File: config.mk
export PLATFORM = ihp-sg13g2
export DESIGN_NAME = off_chip_rx_link
export DESIGN_NICKNAME = d
export VERILOG_FILES = /design/src/rtl/off_chip_rx_link.sv
export SDC_FILE = /design/constraint.sdc
export NUM_CORES = 1
export LEC_CHECK = 0
export BUFFER_PORTS_ARGS = -buffer_cell sg13g2_buf_4
export CAP_MARGIN = 40
export CORE_MARGIN = 24
export CORE_UTILIZATION = 40
export CTS_CLUSTER_SIZE = 4
export DETAILED_ROUTE_END_ITERATION = 10
export PLACE_DENSITY = 0.61
export RECOVER_POWER = 100
export SETUP_SLACK_MARGIN = 0.4
export SLEW_MARGIN = 10
export SYNTH_ARGS = -nofsm -noshare
export SYNTH_HDL_FRONTEND = slang
export SYNTH_SLANG_ARGS = --single-unit
File: constraint.sdc
create_clock -name clk -period 3.9 [get_ports clk]
set_input_delay 0.39 -clock clk [delete_from_list [all_inputs] [get_ports clk]]
set_output_delay 0.39 -clock clk [all_outputs]
set_load 0.02 [all_outputs]
File: src/rtl/off_chip_rx_link.sv
// Purpose : receive side of the off-chip token link; buffers lock-stepped io beats and reassembles core words.
// Latency : beat sampled at edge t is popped at edge t+1; a word's last beat sampled at t shows valid after t+1.
// Backpr. : core_ready low holds the word and lets the FIFO fill; credit returns as io_token_out toggles.
//
// Ports:
//   clk, rst          clock; asynchronous active-low reset
//   io_valid_in       beat present on io_data_in (channel c at [c*CH_W +: CH_W])
//   io_token_out      toggles once per TOKEN_BATCH beats popped from the FIFO
//   core_data_out     reassembled word, beat 0 in the LSBs
//   core_valid_out    word held valid until core_ready accepts it
//   core_ready        core accepts the word when valid & ready
//   fifo_count        beats currently buffered (0..DEPTH)
//   overflow_err      sticky: a beat arrived while the FIFO was full and nothing popped

module off_chip_rx_link #(
   parameter int CHANNELS    = 2,
   parameter int CH_W        = 8,
   parameter int BEATS       = 4,
   parameter int DEPTH       = 8,
   parameter int TOKEN_BATCH = 2
) (
   input  logic                            clk,
   input  logic                            rst,
   input  logic                            io_valid_in,
   input  logic [CHANNELS*CH_W-1:0]        io_data_in,
   output logic                            io_token_out,
   output logic [CHANNELS*CH_W*BEATS-1:0]  core_data_out,
   output logic                            core_valid_out,
   input  logic                            core_ready,
   output logic [$clog2(DEPTH+1)-1:0]      fifo_count,
   output logic                            overflow_err
);

   localparam int BW    = CHANNELS * CH_W;
   localparam int PTR_W = $clog2(DEPTH);
   // DEPTH is a power of two, so an extra wrap bit on each pointer makes
   // wr_ptr - rd_ptr the exact occupancy 0..DEPTH.
   localparam int CNT_W = PTR_W + 1;
   localparam int K_W   = (BEATS > 1) ? $clog2(BEATS) : 1;
   localparam int TC_W  = (TOKEN_BATCH > 1) ? $clog2(TOKEN_BATCH) : 1;

   typedef enum logic {
      FILL = 1'b0,   // collecting beats of the next word
      HOLD = 1'b1    // complete word presented to the core
   } asm_state_t;

   // ------------------------------------------------------------------
   // Beat FIFO
   // ------------------------------------------------------------------
   logic [BW-1:0]    mem [DEPTH];
   logic [PTR_W:0]   wr_ptr;
   logic [PTR_W:0]   rd_ptr;
   logic [CNT_W-1:0] occ;
   logic             full;
   logic             empty;
   logic             wr_en;
   logic             pop;
   logic [BW-1:0]    rd_dat;

   assign occ        = wr_ptr - rd_ptr;
   assign full       = (occ == CNT_W'(DEPTH));
   assign empty      = (occ == '0);
   assign fifo_count = occ;
   assign rd_dat     = mem[rd_ptr[PTR_W-1:0]];

   // A pop in the same cycle frees the slot the incoming beat needs, so a
   // full FIFO still accepts a write when the assembler is draining it.
   assign wr_en = io_valid_in && (!full || pop);

   always_ff @(posedge clk) begin
      if (wr_en) begin
         mem[wr_ptr[PTR_W-1:0]] <= io_data_in;
      end
   end

   always_ff @(posedge clk or negedge rst) begin
      if (!rst) begin
         wr_ptr       <= '0;
         rd_ptr       <= '0;
         overflow_err <= 1'b0;
      end else begin
         if (wr_en) begin
            wr_ptr <= wr_ptr + (PTR_W+1)'(1);
         end
         if (pop) begin
            rd_ptr <= rd_ptr + (PTR_W+1)'(1);
         end
         if (io_valid_in && full && !pop) begin
            overflow_err <= 1'b1;
         end
      end
   end

   // ------------------------------------------------------------------
   // Word assembler
   // ------------------------------------------------------------------
   asm_state_t     state_q;
   asm_state_t     state_d;
   logic [K_W-1:0] k_q;
   logic [K_W-1:0] k_d;
   logic [K_W-1:0] slot;

   always_ff @(posedge clk or negedge rst) begin
      if (!rst) begin
         state_q <= FILL;
         k_q     <= '0;
      end else begin
         state_q <= state_d;
         k_q     <= k_d;
      end
   end

   always_comb begin
      state_d = state_q;
      k_d     = k_q;
      pop     = 1'b0;
      slot    = k_q;
      case (state_q)
         FILL: begin
            pop = !empty;
            if (pop) begin
               if (k_q == K_W'(BEATS-1)) begin
                  state_d = HOLD;
                  k_d     = '0;
               end else begin
                  k_d = k_q + K_W'(1);
               end
            end
         end
         HOLD: begin
            // While holding, only an accepting cycle may pop; the popped beat
            // becomes slot 0 of the next word so throughput stays 1 beat/cycle.
            slot = '0;
            pop  = !empty && core_ready;
            if (core_ready) begin
               if (pop) begin
                  if (BEATS == 1) begin
                     state_d = HOLD;
                     k_d     = '0;
                  end else begin
                     state_d = FILL;
                     k_d     = K_W'(1);
                  end
               end else begin
                  state_d = FILL;
                  k_d     = '0;
               end
            end
         end
         default: begin
            state_d = FILL;
            k_d     = '0;
         end
      endcase
   end

   assign core_valid_out = (state_q == HOLD);

   // Slots are only written on a pop, and a HOLD-state pop requires
   // core_ready, so the presented word cannot change before acceptance.
   always_ff @(posedge clk or negedge rst) begin
      if (!rst) begin
         core_data_out <= '0;
      end else if (pop) begin
         for (int b = 0; b < BEATS; b++) begin
            if (slot == K_W'(b)) begin
               core_data_out[b*BW +: BW] <= rd_dat;
            end
         end
      end
   end

   // ------------------------------------------------------------------
   // Credit return
   // ------------------------------------------------------------------
   logic [TC_W-1:0] tok_cnt;

   always_ff @(posedge clk or negedge rst) begin
      if (!rst) begin
         tok_cnt      <= '0;
         io_token_out <= 1'b0;
      end else if (pop) begin
         if (tok_cnt == TC_W'(TOKEN_BATCH-1)) begin
            tok_cnt      <= '0;
            io_token_out <= ~io_token_out;
         end else begin
            tok_cnt <= tok_cnt + TC_W'(1);
         end
      end
   end

endmodule

After elaboration in Yosys (flattened, before gate mapping)
Memory sizes are Yosys's and may differ from the RTL's.
Index checks and enable logic that the tools add are counted.
{"block": "classes", "addsub": 5, "eq_ne": 7, "mux": 14, "bitwise_logic": 2, "n_reduce_logical": 16}
{"operator": "$reduce_and 2->1", "count": 6}
{"operator": "$add 4x1->4 const B", "count": 2}
{"operator": "$mux 2", "count": 4}
{"operator": "$mux 1", "count": 7}
{"operator": "$eq 2x2->1 const B", "count": 3}
{"operator": "$eq 4x4->1 const B", "count": 1}
{"operator": "$logic_and 1x1->1", "count": 4}
{"operator": "$logic_not 4->1", "count": 1}
{"operator": "$ne 2x2->1 const B", "count": 2}
{"operator": "$pmux 1 s2", "count": 2}
{"operator": "$pmux 2 s2", "count": 1}
{"operator": "$sub 4x4->4", "count": 1}
{"operator": "$logic_not 1->1", "count": 3}
{"operator": "$add 2x1->2 const B", "count": 1}
{"operator": "$eq 2x1->1 const B", "count": 1}
{"operator": "$logic_not 2->1", "count": 1}
{"operator": "$not 1->1", "count": 2}
{"operator": "$add 1x1->1 const B", "count": 1}
{"operator": "$logic_or 1x1->1", "count": 1}
{"block": "word_totals", "ff_bits": 78, "ramBits": 128, "in_bits": 20, "out_inout_bits": 71, "word_cells": 56, "mem_count": 1}
{"memory": "mem", "words": 8, "word_bits": 16, "read_ports": 1, "rd_clocked_by_memory_dff": 0, "write_ports": 1, "line_no": "50", "text": "logic [BW-1:0] mem [DEPTH];"}

Depth between registers and ports, before layout
Gate-level depths: netlist of the first run.
{"block": "depth", "depth_word": 9, "depth_mapped": 9, "depth_no_buf": 5}

Least setup slack after synthesis of the first run
Ideal clock, no wire load.
{"block": "synth_timing", "kind": "register to register", "from": "register wr_ptr[0]", "to": "memory mem[7][10] (netlist name)", "setup_ns": 0.122, "arrival_ns": 1.308, "required_ns": 3.778, "slack_ns": 2.470, "stages_incl_launch_ff": 10, "n_path_buf": 4, "path_cell_list": "dfrbpq_1 buf_8 xor2_1 nor3_1 and3_1 buf_8 nor4_2 buf_4 buf_8 mux2_1"}
{"block": "synth_between", "elab_chain_len": 9, "elab_cells_between_ends": 11, "cone_classes": "1 x add/sub; 1 x eq/ne; 3 x mux; 6 x reduce/logical"}
{"element": "start, declared", "line_no": "51", "text": "logic [PTR_W:0] wr_ptr;"}
{"element": "start signal, assigned", "line_no": "83", "text": "wr_ptr <= wr_ptr + (PTR_W+1)'(1);"}
{"element": "$sub 4x4->4 (*)", "line_no": "60", "text": "assign occ = wr_ptr - rd_ptr;"}
{"element": "net fifo_count[0]", "line_no": "30", "text": "output logic [$clog2(DEPTH+1)-1:0] fifo_count,"}
{"element": "$logic_not 4->1", "line_no": "62", "text": "assign empty = (occ == '0);"}
{"element": "$logic_not 1->1", "line_no": "120, 134"}
{"element": "$logic_and 1x1->1", "line_no": "134", "text": "pop = !empty && core_ready;"}
{"element": "$pmux 1 s2", "line_no": "118", "text": "case (state_q)"}
{"element": "$logic_or 1x1->1 (*)", "line_no": "68", "text": "assign wr_en = io_valid_in && (!full || pop);"}
{"element": "$logic_and 1x1->1 (*)", "line_no": "68"}
{"element": "$mux 1 (*)", "line_no": "71", "text": "if (wr_en) begin"}
{"element": "$mux 1 (not written as such) (*)", "line_no": "72", "text": "mem[wr_ptr[PTR_W-1:0]] <= io_data_in;"}
{"element": "end, declared", "line_no": "50"}
Mark *: on every way through the listed nets, which the timed path passes. The rest lies on a longest branch.

Worst setup path in the final report of the first run
{"block": "layout_timing", "from": "register rd_ptr[2]", "to": "memory mem[2][3] (netlist name)"}
{"block": "layout_between", "elab_chain_len": 9, "elab_cells_between_ends": 11, "cone_classes": "1 x add/sub; 1 x eq/ne; 3 x mux; 6 x reduce/logical"}
{"element": "start, declared", "line_no": "52", "text": "logic [PTR_W:0] rd_ptr;"}
{"element": "start signal, assigned", "line_no": "86", "text": "rd_ptr <= rd_ptr + (PTR_W+1)'(1);"}
{"element": "$sub 4x4->4 (*)", "line_no": "60"}
{"element": "$logic_not 4->1", "line_no": "62"}
{"element": "$logic_not 1->1", "line_no": "120, 134"}
{"element": "$logic_and 1x1->1", "line_no": "134"}
{"element": "$pmux 1 s2", "line_no": "118"}
{"element": "$logic_or 1x1->1 (*)", "line_no": "68"}
{"element": "$logic_and 1x1->1 (*)", "line_no": "68"}
{"element": "$mux 1 (*)", "line_no": "71"}
{"element": "$mux 1 (not written as such) (*)", "line_no": "72"}
Mark *: on every way between the ends. The rest lies on a longest branch, timed or not.

==> metrics.md, run 1 <==
| Metric | Value |
|---|---|
| Clk slew on worst S/H paths | `~0.020 ns` |
| Area growth from synthesis to layout | `23.9%` |
| Area after DPL | `between 15000 and 20000 µm²` |
| Total of max-cap violations | `0` |
| Leakage power | `~1400 nW` |
| Clock Power Share | `a little under 30%` |
| Starting Density | `40.8%` |
| GRT Total Usage | `between 6 and 7%` |
| Reg2reg path depth | `7` |
| # fillers | `approximately 2100` |
| Die Ht | `between 200 and 300 µm` |
| Most used cell, CP | `buf_1` |
| Setup Slack @ Placement | `1.74 ns` |
| Core area | `approximately 40000 µm²` |
| Hold WC Path Type | `input pin to flop` |
| Slowest stage delay, CP | `between 1 and 1.5 ns` |
| Chip width | `between 200 and 300 µm` |
| Most used DFF post-synth | `dfrbpq_1` |
| Total grt overflow | `0` |
| Finished Layout Cells | `about 850` |
| Layout Skew | `between 0.01 and 0.015 ns` |
| Slew Viols, Final | `0` |
| Worst Hold Depth | `3` |
| CP endpoint kind | `flop` |
| Clk root buf | `buf_8` |
| Antenna-violating nets left | `0` |
| DR iter-0 viols | `~190` |
| Commonest cells post-synth | `208 x mux2_1, 206 x dfrbpq_1, 32 x mux4_1, 21 x buf_1, 17 x buf_8` |
| Power per cell area | `just over 500 nW/µm²` |
| Top-count cell post-synth | `mux2_1` |
| Final WS setup | `about 1.3 ns` |
| Fin crit period | `roughly 2.6 ns` |
| Period utilization | `66.4%` |
| Slowest stage cell, crit path | `nor4_1` |
| Int Pwr | `around 8.1 mW` |
| WL/cell | `about 35 µm` |
| DP Wirelength | `between 20 and 25 mm` |
| Post-CTS setup repair buffer count | `0` |
| DRC Markers | `0` |
| Crit path launch | `rd_ptr[2]` |
| Combinational power share | `26.3%` |
| # nets final | `slightly below 900` |
| Post-synth top area share | `between 60 and 70%` |
| Cell Rows | `53` |
| Final Hold Viols | `0` |
| Total Wirelength | `~30 mm` |
| Status | `finished clean` |
| TritonCTS Sinks | `206` |
| Vias per cell | `approximately 6` |
| Number of synthesized register bits | `between 200 and 250` |
| Netlist cell types | `31` |
| Final setup viols | `0` |
| GP Congestion | `~0.52` |
| Crit path DAT | `between 2 and 3 ns` |
| Share of cells above drive strength 1 | `a little under 10%` |
| TNS Setup | `0 ns` |
| Post-cts repair resize count | `0` |
| Seq pwr share | `44.8%` |
| Hold Path Origin | `io_valid_in` |
| Area of the multi-input gates | `5690 µm²` |
| R2R Setup Slk | `1.31 ns` |
| Least-Margin Pin Slew | `about 1.4 ns` |
| Design Area, Final | `between 20000 and 25000 µm²` |
| Die Footprint | `63600 µm²` |
| Worst R2R Start | `rd_ptr[2]` |
| Antenna cells | `0` |
| Unrepaired setup endpoints after global routing | `no` |
| Worst skew pair latency | `about 0.33 ns` |
| FF-to-FF End | `mem[2][3]` |
| Top cells by area, synth | `dfrbpq_1 61%, mux2_1 23%, mux4_1 7.3%` |
| Register area share after synthesis | `between 60% and 70%` |
| CTS H-tree lvls | `3` |
| Max Freq | `~390 MHz` |
| Clock Path Buffers | `3` |
| Crit path cell chain | `xor2_1 -> nor3_1 -> and3_1 -> buf_1 -> nor4_1 -> buf_1 -> mux2_1` |
| P_sw | `between 2 and 2.5 mW` |
| Vias in the first global route | `slightly below 6000` |
| TritonCTS clock tree | `built` |
| FF+latch area | `10100 µm²` |
| Initial antenna violation count | `0` |
| Max_slew headroom | `45.2%` |
| CP Class | `flop to flop` |
| CP Buf/Inv Count | `2` |
| DR vias | `~5100` |
| Maximum vdd drop | `between 7000 and 8000 µV` |
| Synth area leader | `dfrbpq_1` |
| Ys Warns | `1` |
| Crit path max fanout | `8` |
| Worst EP required | `approximately 4.1 ns` |
| Max-fanout violation count | `0` |
| Hold EP | `wr_ptr[0]` |
| Sw Share | `a little under a quarter` |
| CTS buffer count | `61` |
| DR pass1 iterations | `4` |
| Hold buffer count at cts | `0` |
| Post-Synthesis Cells | `around 570` |
| Syn Area/Cell | `approximately 30 µm²` |
| Total placed cells including tap cells | `a little under 800` |
| Number of well taps | `0` |
| Pin count of the biggest net entering global routing | `9` |
| Wire length of the first global-routing pass | `roughly 45 mm` |
| Num ports | `91` |
| CP Launch Type | `flop` |
| Netlist Area Pre-Place | `roughly 17000 µm²` |
| Port buffer count | `90` |
| Top Family by Delay on Critical Path | `simple AND/OR/NAND/NOR gates` |
power groups by stage:
| stage | sequential, mW | combinational, mW | clock (mW) |
|---|---|---|---|
| after floorplan | 4.79 | 2.12 | 0 |
| after global placement | 4.76 | 3.06 | 0 |
| after detailed placement | 4.79 | 3.10 | 0 |
| after CTS | 4.78 | 3.11 | 3.08 |
| after global routing | 4.83 | 3.05 | 3.18 |
| final | 4.74 | 2.78 | 3.06 |
area by class of cell:
cell class,count,area share (%)
Timing Repair Buffer,141,5.59
Sequential cell,206,48.9
Multi-Input combinational cell,304,27.6
Clock buffer,65,13.3
Tie cell,128,4.50
Clock inverter,1,0.0352
Inverter,4,0.105
worst register-to-register path: stages (launching register included):
cell	delay, ns
dfrbpq_1	0.26
xor2_1	0.20
nor3_1	0.09
and3_1	0.12
buf_1	0.14
nor4_1	1.08
buf_1	0.38
mux2_1	0.20
through the flow:
stage / hold WS [ns] / total power, mW / utilization [%]
6_report: 0.275 / 10.6 / 50.5
3_3_place_gp: 0.268 / 7.82 / 45.2
5_1_grt: 0.252 / 11.1 / 50.5
3_5_place_dp: 0.276 / 7.89 / 45.2
4_1_cts: 0.242 / 11.0 / 52.0
2_1_floorplan: 0.256 / 6.91 / -
cells by family after synthesis:
kind of cell    count (synthesis)  share of synthesized area (%)
compound gates                  6                          0.359
xor+xnor                       16                           1.39
buf+inv                        60                           4.82
flops                         206                           60.6
mux                           240                           30.0
other cells                     1                         0.0436
simple gates                   42                           2.85
worst max-delay path by stage:
stage                       endpoint  slack (ns)  depth (start not counted)
after floorplan           mem[7][10]        2.47                          9
after global placement     mem[2][4]        1.75                          7
after detailed placement   mem[2][9]        1.74                          7
after CTS                  mem[2][3]        1.74                          7
after global routing       mem[2][2]        1.07                          7
final                      mem[2][3]        1.31                          7
registers in the layout, indices dropped and copies added (netlist names):
name            cells
overflow_err        1
rd_ptr              4
wr_ptr              4
mem               128
core_data_out      64
core_valid_out      1
io_token_out        1
k_q                 2
tok_cnt             1
per-layer routing:
metal | GRT usage [%] | routed length, µm | vias up
Metal1 | - | - | 2690
Metal5 | 0 | 1 | -
Metal3 | 10.4 | 13800 | 43
Metal4 | 0 | 227 | 2
Metal2 | 15.0 | 15800 | 2320
placed cells by master (no fill, tap or decap), types with 5 or more instances in the layout:
cell type | synthesis | routed
buf_16 | 0 | 56
xor2_1 | 8 | 8
nor4_1 | 2 | 8
dfrbpq_1 | 206 | 206
xnor2_1 | 8 | 8
buf_4 | 12 | 18
mux2_1 | 208 | 208
buf_8 | 17 | 9
nand2_1 | 7 | 7
nand3_1 | 5 | 5
tiehi | 1 | 128
buf_1 | 21 | 123
mux4_1 | 32 | 32
No activity file was read; power rests on OpenSTA's default activity.
==> run 2, diff against run 1 <==
--- a/config.mk
+++ b/config.mk
@@ -11,7 +11,7 @@
 export CORE_UTILIZATION = 40
 export CTS_CLUSTER_SIZE = 4
 export DETAILED_ROUTE_END_ITERATION = 10
-export PLACE_DENSITY = 0.61
+export PLACE_DENSITY = 0.64
 export RECOVER_POWER = 100
 export SETUP_SLACK_MARGIN = 0.4
 export SLEW_MARGIN = 10
==> constraint.sdc (replaced) <==
create_clock -name clk -period 2.22 [get_ports clk]
set_input_delay 0.222 -clock clk [delete_from_list [all_inputs] [get_ports clk]]
set_output_delay 0.222 -clock clk [all_outputs]
set_load 0.02 [all_outputs]
==> run 2 against run 1 <==
  * Hold slack lost 0.16 ns
  * Sequential power grew 76%
  * Fmax grew 36%
  * Sequential share of layout area shrank 0.15 points
  * Worst setup slack lost 1.0 ns
  * Flip-flop and latch count is the same
  * Die area is the same
  * Clock power grew 75%
  * Clock-buffer cell count is the same
  * Via count grew 0.81%
  * First-iteration DRC count shrank 28%
  * Global-route usage shrank 0.12 points
  * Critical path type unchanged
  * Highest routed layer is now Metal4
==> metrics.md, run 2 (synthesized netlist as in run 1, its figures left out) <==
| Metric | Value |
|---|---|
| CTS buffer count | `between 60 and 70` |
| Clock Power Share | `28.8%` |
| Cell Rows | `53` |
| TritonCTS Sinks | `around 210` |
| GRT Total Usage | `6.12%` |
| Most used cell, CP | `buf_1` |
| Wire length of the first global-routing pass | `44.8 mm` |
| Sw Share | `about 23%` |
| # nets final | `873` |
| Layout Skew | `0.00788 ns` |
| CP endpoint kind | `flop` |
| Max reg flops | `128` |
| DRC Markers | `0` |
| Combinational power share | `roughly a quarter` |
| DP Wirelength | `around 22 mm` |
| Antenna-violating nets left | `0` |
| Crit path max fanout | `8` |
| Seq pwr share | `around 45%` |
| Pin count of the biggest net entering global routing | `9` |
| Die Ht | `between 200 and 300 µm` |
| Post-CTS setup repair buffer count | `0` |
| Core Util, Final | `50.7%` |
| Share of cells above drive strength 1 | `between 10% and 20%` |
| Number of well taps | `0` |
| Core area | `slightly above 40000 µm²` |
| Slowest stage cell, crit path | `nor4_1` |
| Period utilization | `86.1%` |
| Worst Hold Depth | `3` |
| Num ports | `between 90 and 100` |
| Maximum vdd drop | `9290 µV` |
| WL/cell | `between 30 and 40 µm` |
| DR pass1 iterations | `4` |
| Max_slew headroom | `81.4%` |
| Least-Margin Pin Slew | `0.466 ns` |
| Max-fanout violation count | `0` |
| Total of max-cap violations | `0` |
| Crit path launch | `rd_ptr[1]` |
| GP Congestion | `approximately 0.52` |
| Worst EP required | `roughly 2.4 ns` |
| Die Footprint | `roughly 64000 µm²` |
| Final Hold Viols | `0` |
| Total grt overflow | `0` |
| Chip width | `roughly 250 µm` |
| Initial antenna violation count | `0` |
| DR vias | `between 5000 and 6000` |
| Clock Path Buffers | `3` |
| TritonCTS clock tree | `built` |
| Leakage power | `1440 nW` |
| Slowest stage delay, CP | `0.35 ns` |
| Clk root buf | `buf_8` |
| Most frequent cells in the layout | `208 x mux2_1, 206 x dfrbpq_1, 129 x buf_1` |
| Hold Path Origin | `io_valid_in` |
| Port buffer count | `90` |
| Int Pwr | `~14 mW` |
| Max Freq | `~520 MHz` |
| Unrepaired setup endpoints after global routing | `no` |
| Slew Viols, Final | `0` |
| Vias in the first global route | `~5800` |
| Starting Density | `40.8%` |
| Crit path DAT | `about 2.1 ns` |
| Worst skew pair latency | `about 0.32 ns` |
| Antenna cells | `0` |
| Crit path cell chain | `xor2_1 -> nor3_1 -> and3_1 -> buf_1 -> nor4_1 -> buf_1 -> mux2_1` |
| Fin crit period | `1.91 ns` |
| Status | `finished clean` |
| Clk slew on worst S/H paths | `approximately 0.02 ns` |
| DR iter-0 viols | `approximately 140` |
| Hold WC Path Type | `input pin to flop` |
| CP Launch Type | `flop` |
| Final WS setup | `~0.31 ns` |
| Reg2reg path depth | `7` |
| Most common cell after layout, fill and taps aside | `mux2_1` |
| Vias per cell | `5.95` |
| Final setup viols | `0` |
| CTS H-tree lvls | `3` |
| P_sw | `roughly 4.3 mW` |
| CP Class | `flop to flop` |
| Total Wirelength | `29.4 mm` |
| # fillers | `about 2100` |
| TNS Setup | `0 ns` |
| Worst R2R Start | `rd_ptr[1]` |
| Power per cell area | `897 nW/µm²` |
| Setup Slack @ Placement | `around 0.36 ns` |
| Total power | `around 19 mW` |
| Area growth from synthesis to layout | `24.3%` |
[run 2: cell types whose count changed in the layout (fill, tap and decap cells not counted)]
cell | before | now
buf_1 | 123 | 129
buf_2 | 0 | 1
nor4_1 | 8 | 7
nor4_2 | 0 | 1
[run 2: worst paths after layout]
| check | end | slack (ns) |
|---|---|---|
| hold reg to reg | wr_ptr[3] | 0.28 |
| setup reg to reg | mem[1][5] | 0.31 |
| max in group asynchronous | rd_ptr[3] | 1.18 |
| min in group asynchronous | core_data_out[8] | 0.26 |
| hold / removal | wr_ptr[0] | 0.12 |
| setup / recovery | mem[1][5] | 0.31 |
[run 2: repair_timing]
action / in CTS / in global routing
hold buffers: 0 / 0
setup endpoints to repair: 8 / 65
resized for setup: 1 / 11
pin swaps: 0 / 1
[run 2: routing by layer]
layer / vias up / wire [µm] / global-route usage, % / share of wire, %
Metal1: 2710 / - / - / -
Metal2: 2358 / 16100 / 15.0 / 55
Metal3: 28 / 13100 / 9.96 / 45
Metal4: 0 / 207 / 0.0335 / 0.70
Metal5: - / 0 / 0 / 0
[run 2: final cells by class]
class	instances	area (µm²)	area share, %
Sequential cell	206	10100	48.7
Clock inverter	1	7.26	0.0350
Tie cell	128	929	4.49
Clock buffer	65	2750	13.3
Inverter	4	21.8	0.105
Multi-Input combinational cell	304	5700	27.5
Timing Repair Buffer	148	1210	5.83
[run 2: power by group through the flow]
stage / logic [mW] / registers, mW / clock network, mW
2_1_floorplan: 3.72 / 8.42 / 0
3_3_place_gp: 5.31 / 8.37 / 0
3_5_place_dp: 5.40 / 8.43 / 0
4_1_cts: 5.44 / 8.41 / 5.40
5_1_grt: 5.32 / 8.51 / 5.55
6_report: 4.89 / 8.34 / 5.35
[run 2: stage by stage]
| stage | hold slack (ns) | std cells | instance area [µm²] |
|---|---|---|---|
| after global routing | 0.0930 | 856 | 20700 |
| after detailed placement | 0.280 | 790 | 18600 |
| after CTS | 0.103 | 856 | 21300 |
| final | 0.118 | 856 | 20700 |
| after global placement | 0.269 | 790 | 18600 |
| after floorplan | 0.256 | 698 | 17600 |
[run 2: worst max-delay path, delay by kind of cell (launching register included)]
family,cells,cell delay [ns]
xor gates and xnor gates,1,0.22
buffers and inverters,2,0.46
DFF,1,0.29
muxes,1,0.22
and+or+nand+nor,3,0.60
==> run 3, diff against run 2 <==
--- a/config.mk
+++ b/config.mk
@@ -5,7 +5,7 @@
 export SDC_FILE = /design/constraint.sdc
 export NUM_CORES = 1
 export LEC_CHECK = 0
-export BUFFER_PORTS_ARGS = -buffer_cell sg13g2_buf_4
+export BUFFER_PORTS_ARGS = -buffer_cell sg13g2_buf_2
 export CAP_MARGIN = 40
 export CORE_MARGIN = 24
 export CORE_UTILIZATION = 40
@@ -13,7 +13,7 @@
 export DETAILED_ROUTE_END_ITERATION = 10
 export PLACE_DENSITY = 0.64
 export RECOVER_POWER = 100
-export SETUP_SLACK_MARGIN = 0.4
+export SETUP_SLACK_MARGIN = 0.02
 export SLEW_MARGIN = 10
 export SYNTH_ARGS = -nofsm -noshare
 export SYNTH_HDL_FRONTEND = slang
==> run 3 against run 2 <==
  * Hold slack better by 0.029 ns
  * Via count rose by 0.33%
  * Fmax decreased by 1.8%
  * Global-route usage is 0.14 points lower
  * Worst setup slack worse by 0.035 ns
  * Register-to-register slack lost 0.04 ns
  * Final cell count decreased by 0.35%
  * Sequential power fell by 0.6%
  * Critical endpoint is now core_data_out[25]
  * Largest power group unchanged
  * Highest routed layer unchanged
==> metrics.md, run 3 (synthesized netlist as in run 1, its figures left out) <==
| Metric | Value |
|---|---|
| Clk root buf | `buf_8` |
| Starting Density | `approximately 41%` |
| Port buffer count | `90` |
| DRC Markers | `0` |
| GP Congestion | `a little over 0.5` |
| # nets final | `870` |
| Initial antenna violation count | `0` |
| Period utilization | `just under 90%` |
| Pin count of the biggest net entering global routing | `9` |
| DR vias | `a little over 5000` |
| TNS Setup | `0 ns` |
| Crit path max fanout | `8` |
| Total of max-cap violations | `0` |
| Max_slew headroom | `about three quarters` |
| CTS buffer count | `just over 60` |
| Area growth from synthesis to layout | `23.7%` |
| Worst EP required | `around 2.4 ns` |
| DP Wirelength | `roughly 21 mm` |
| Clk slew on worst S/H paths | `0.02 ns` |
| Num ports | `between 90 and 100` |
| Wire length of the first global-routing pass | `43.9 mm` |
| Unrepaired setup endpoints after global routing | `no` |
| TritonCTS clock tree | `built` |
| GRT Total Usage | `5.98%` |
| Most frequent cells in the layout | `208 x mux2_1, 206 x dfrbpq_1, 128 x tiehi` |
| Reg2reg path depth | `6` |
| Maximum vdd drop | `roughly 18000 µV` |
| Share of cells above drive strength 1 | `10.2%` |
| Power per cell area | `899 nW/µm²` |
| Layout Skew | `approximately 0.0052 ns` |
| Total grt overflow | `0` |
| Least-Margin Pin Slew | `between 0.5 and 0.6 ns` |
| Post-cts repair resize count | `0` |
| Vias per cell | `between 5 and 6` |
| Final setup viols | `0` |
| TritonCTS Sinks | `roughly 210` |
| Max Freq | `between 500 and 600 MHz` |
| CTS H-tree lvls | `3` |
| Fin crit period | `1.95 ns` |
| CP Class | `flop to flop` |
| Max reg flops | `128` |
| DR pass1 iterations | `4` |
| Antenna-violating nets left | `0` |
| CP Launch Type | `flop` |
| WL/cell | `approximately 34 µm` |
| Die Ht | `roughly 250 µm` |
| Antenna cells | `0` |
| Worst skew pair latency | `~0.32 ns` |
| Worst Hold Depth | `2` |
| Chip width | `between 200 and 300 µm` |
| Crit path DAT | `2.15 ns` |
| Number of well taps | `0` |
| CP endpoint kind | `flop` |
| # fillers | `2142` |
| Post-CTS setup repair buffer count | `0` |
| Die Footprint | `63600 µm²` |
| Slew Viols, Final | `0` |
| DR iter-0 viols | `about 130` |
| Hold WC Path Type | `input pin to flop` |
| Area after DPL | `approximately 18000 µm²` |
| Design Area, Final | `between 20000 and 25000 µm²` |
| Most common cell after layout, fill and taps aside | `mux2_1` |
| Total Wirelength | `about 29 mm` |
| Hold buffer count at cts | `0` |
| Vias in the first global route | `between 5000 and 6000` |
| Max-fanout violation count | `0` |
| Final Hold Viols | `0` |
| Clock Path Buffers | `3` |
| Leakage power | `approximately 1400 nW` |
| Core area | `around 41000 µm²` |
| Cell Rows | `53` |
| Status | `finished clean` |
-- run 3: worst max-delay path, cell delays in order (launching register included) --
cell,delay (ns)
dfrbpq_1,0.25
xor2_1,0.15
nor4_1,0.53
nor3_1,0.19
nand2_1,0.19
buf_1,0.29
mux2_1,0.23
-- run 3: cell type report --
| type | count | area [µm²] | share of cell area [%] |
|---|---|---|---|
| Clock buffer | 65 | 2750 | 13.4 |
| Sequential cell | 206 | 10100 | 49.0 |
| Clock inverter | 1 | 7.26 | 0.0352 |
| Inverter | 4 | 21.8 | 0.106 |
| Multi-Input combinational cell | 304 | 5710 | 27.7 |
| Timing Repair Buffer | 145 | 1100 | 5.34 |
| Tie cell | 128 | 929 | 4.51 |
-- run 3: final timing paths --
| path | to | slack (ns) | startpoint |
|---|---|---|---|
| setup reg to reg | core_data_out[25] | 0.27 | wr_ptr[2] |
| hold / removal | mem[3][3] | 0.15 | io_data_in[3] |
| hold reg to reg | tok_cnt | 0.27 | tok_cnt |
| setup / recovery | core_data_out[25] | 0.27 | wr_ptr[2] |
| max in group asynchronous | overflow_err | 1.39 | rst |
| min in group asynchronous | core_data_out[48] | 0.25 | rst |
-- run 3: report_power, final --
part           switching, mW  internal (mW)
Clock                   1.42           3.92
Sequential             0.645           7.65
Combinational           2.21           2.70
Total                   4.27           14.3
-- run 3: stage by stage --
stage,utilization [%],cells,worst slack (ns),power [mW],hold WS [ns]
floorplan,-,698,0.790,12.1,0.256
global placement,44.2,787,0.483,13.3,0.268
detailed placement,44.2,787,0.457,13.5,0.270
CTS,51.0,853,0.434,18.9,0.126
global route,50.4,853,0.165,19.3,0.119
finish,50.4,853,0.274,18.5,0.147
-- run 3: metal layers --
metal	GRT usage [%]	up-vias	routed length, µm
Metal3	9.69	48	13200
Metal5	0	-	0
Metal1	-	2708	-
Metal2	14.7	2357	15300
Metal4	0.0537	0	231
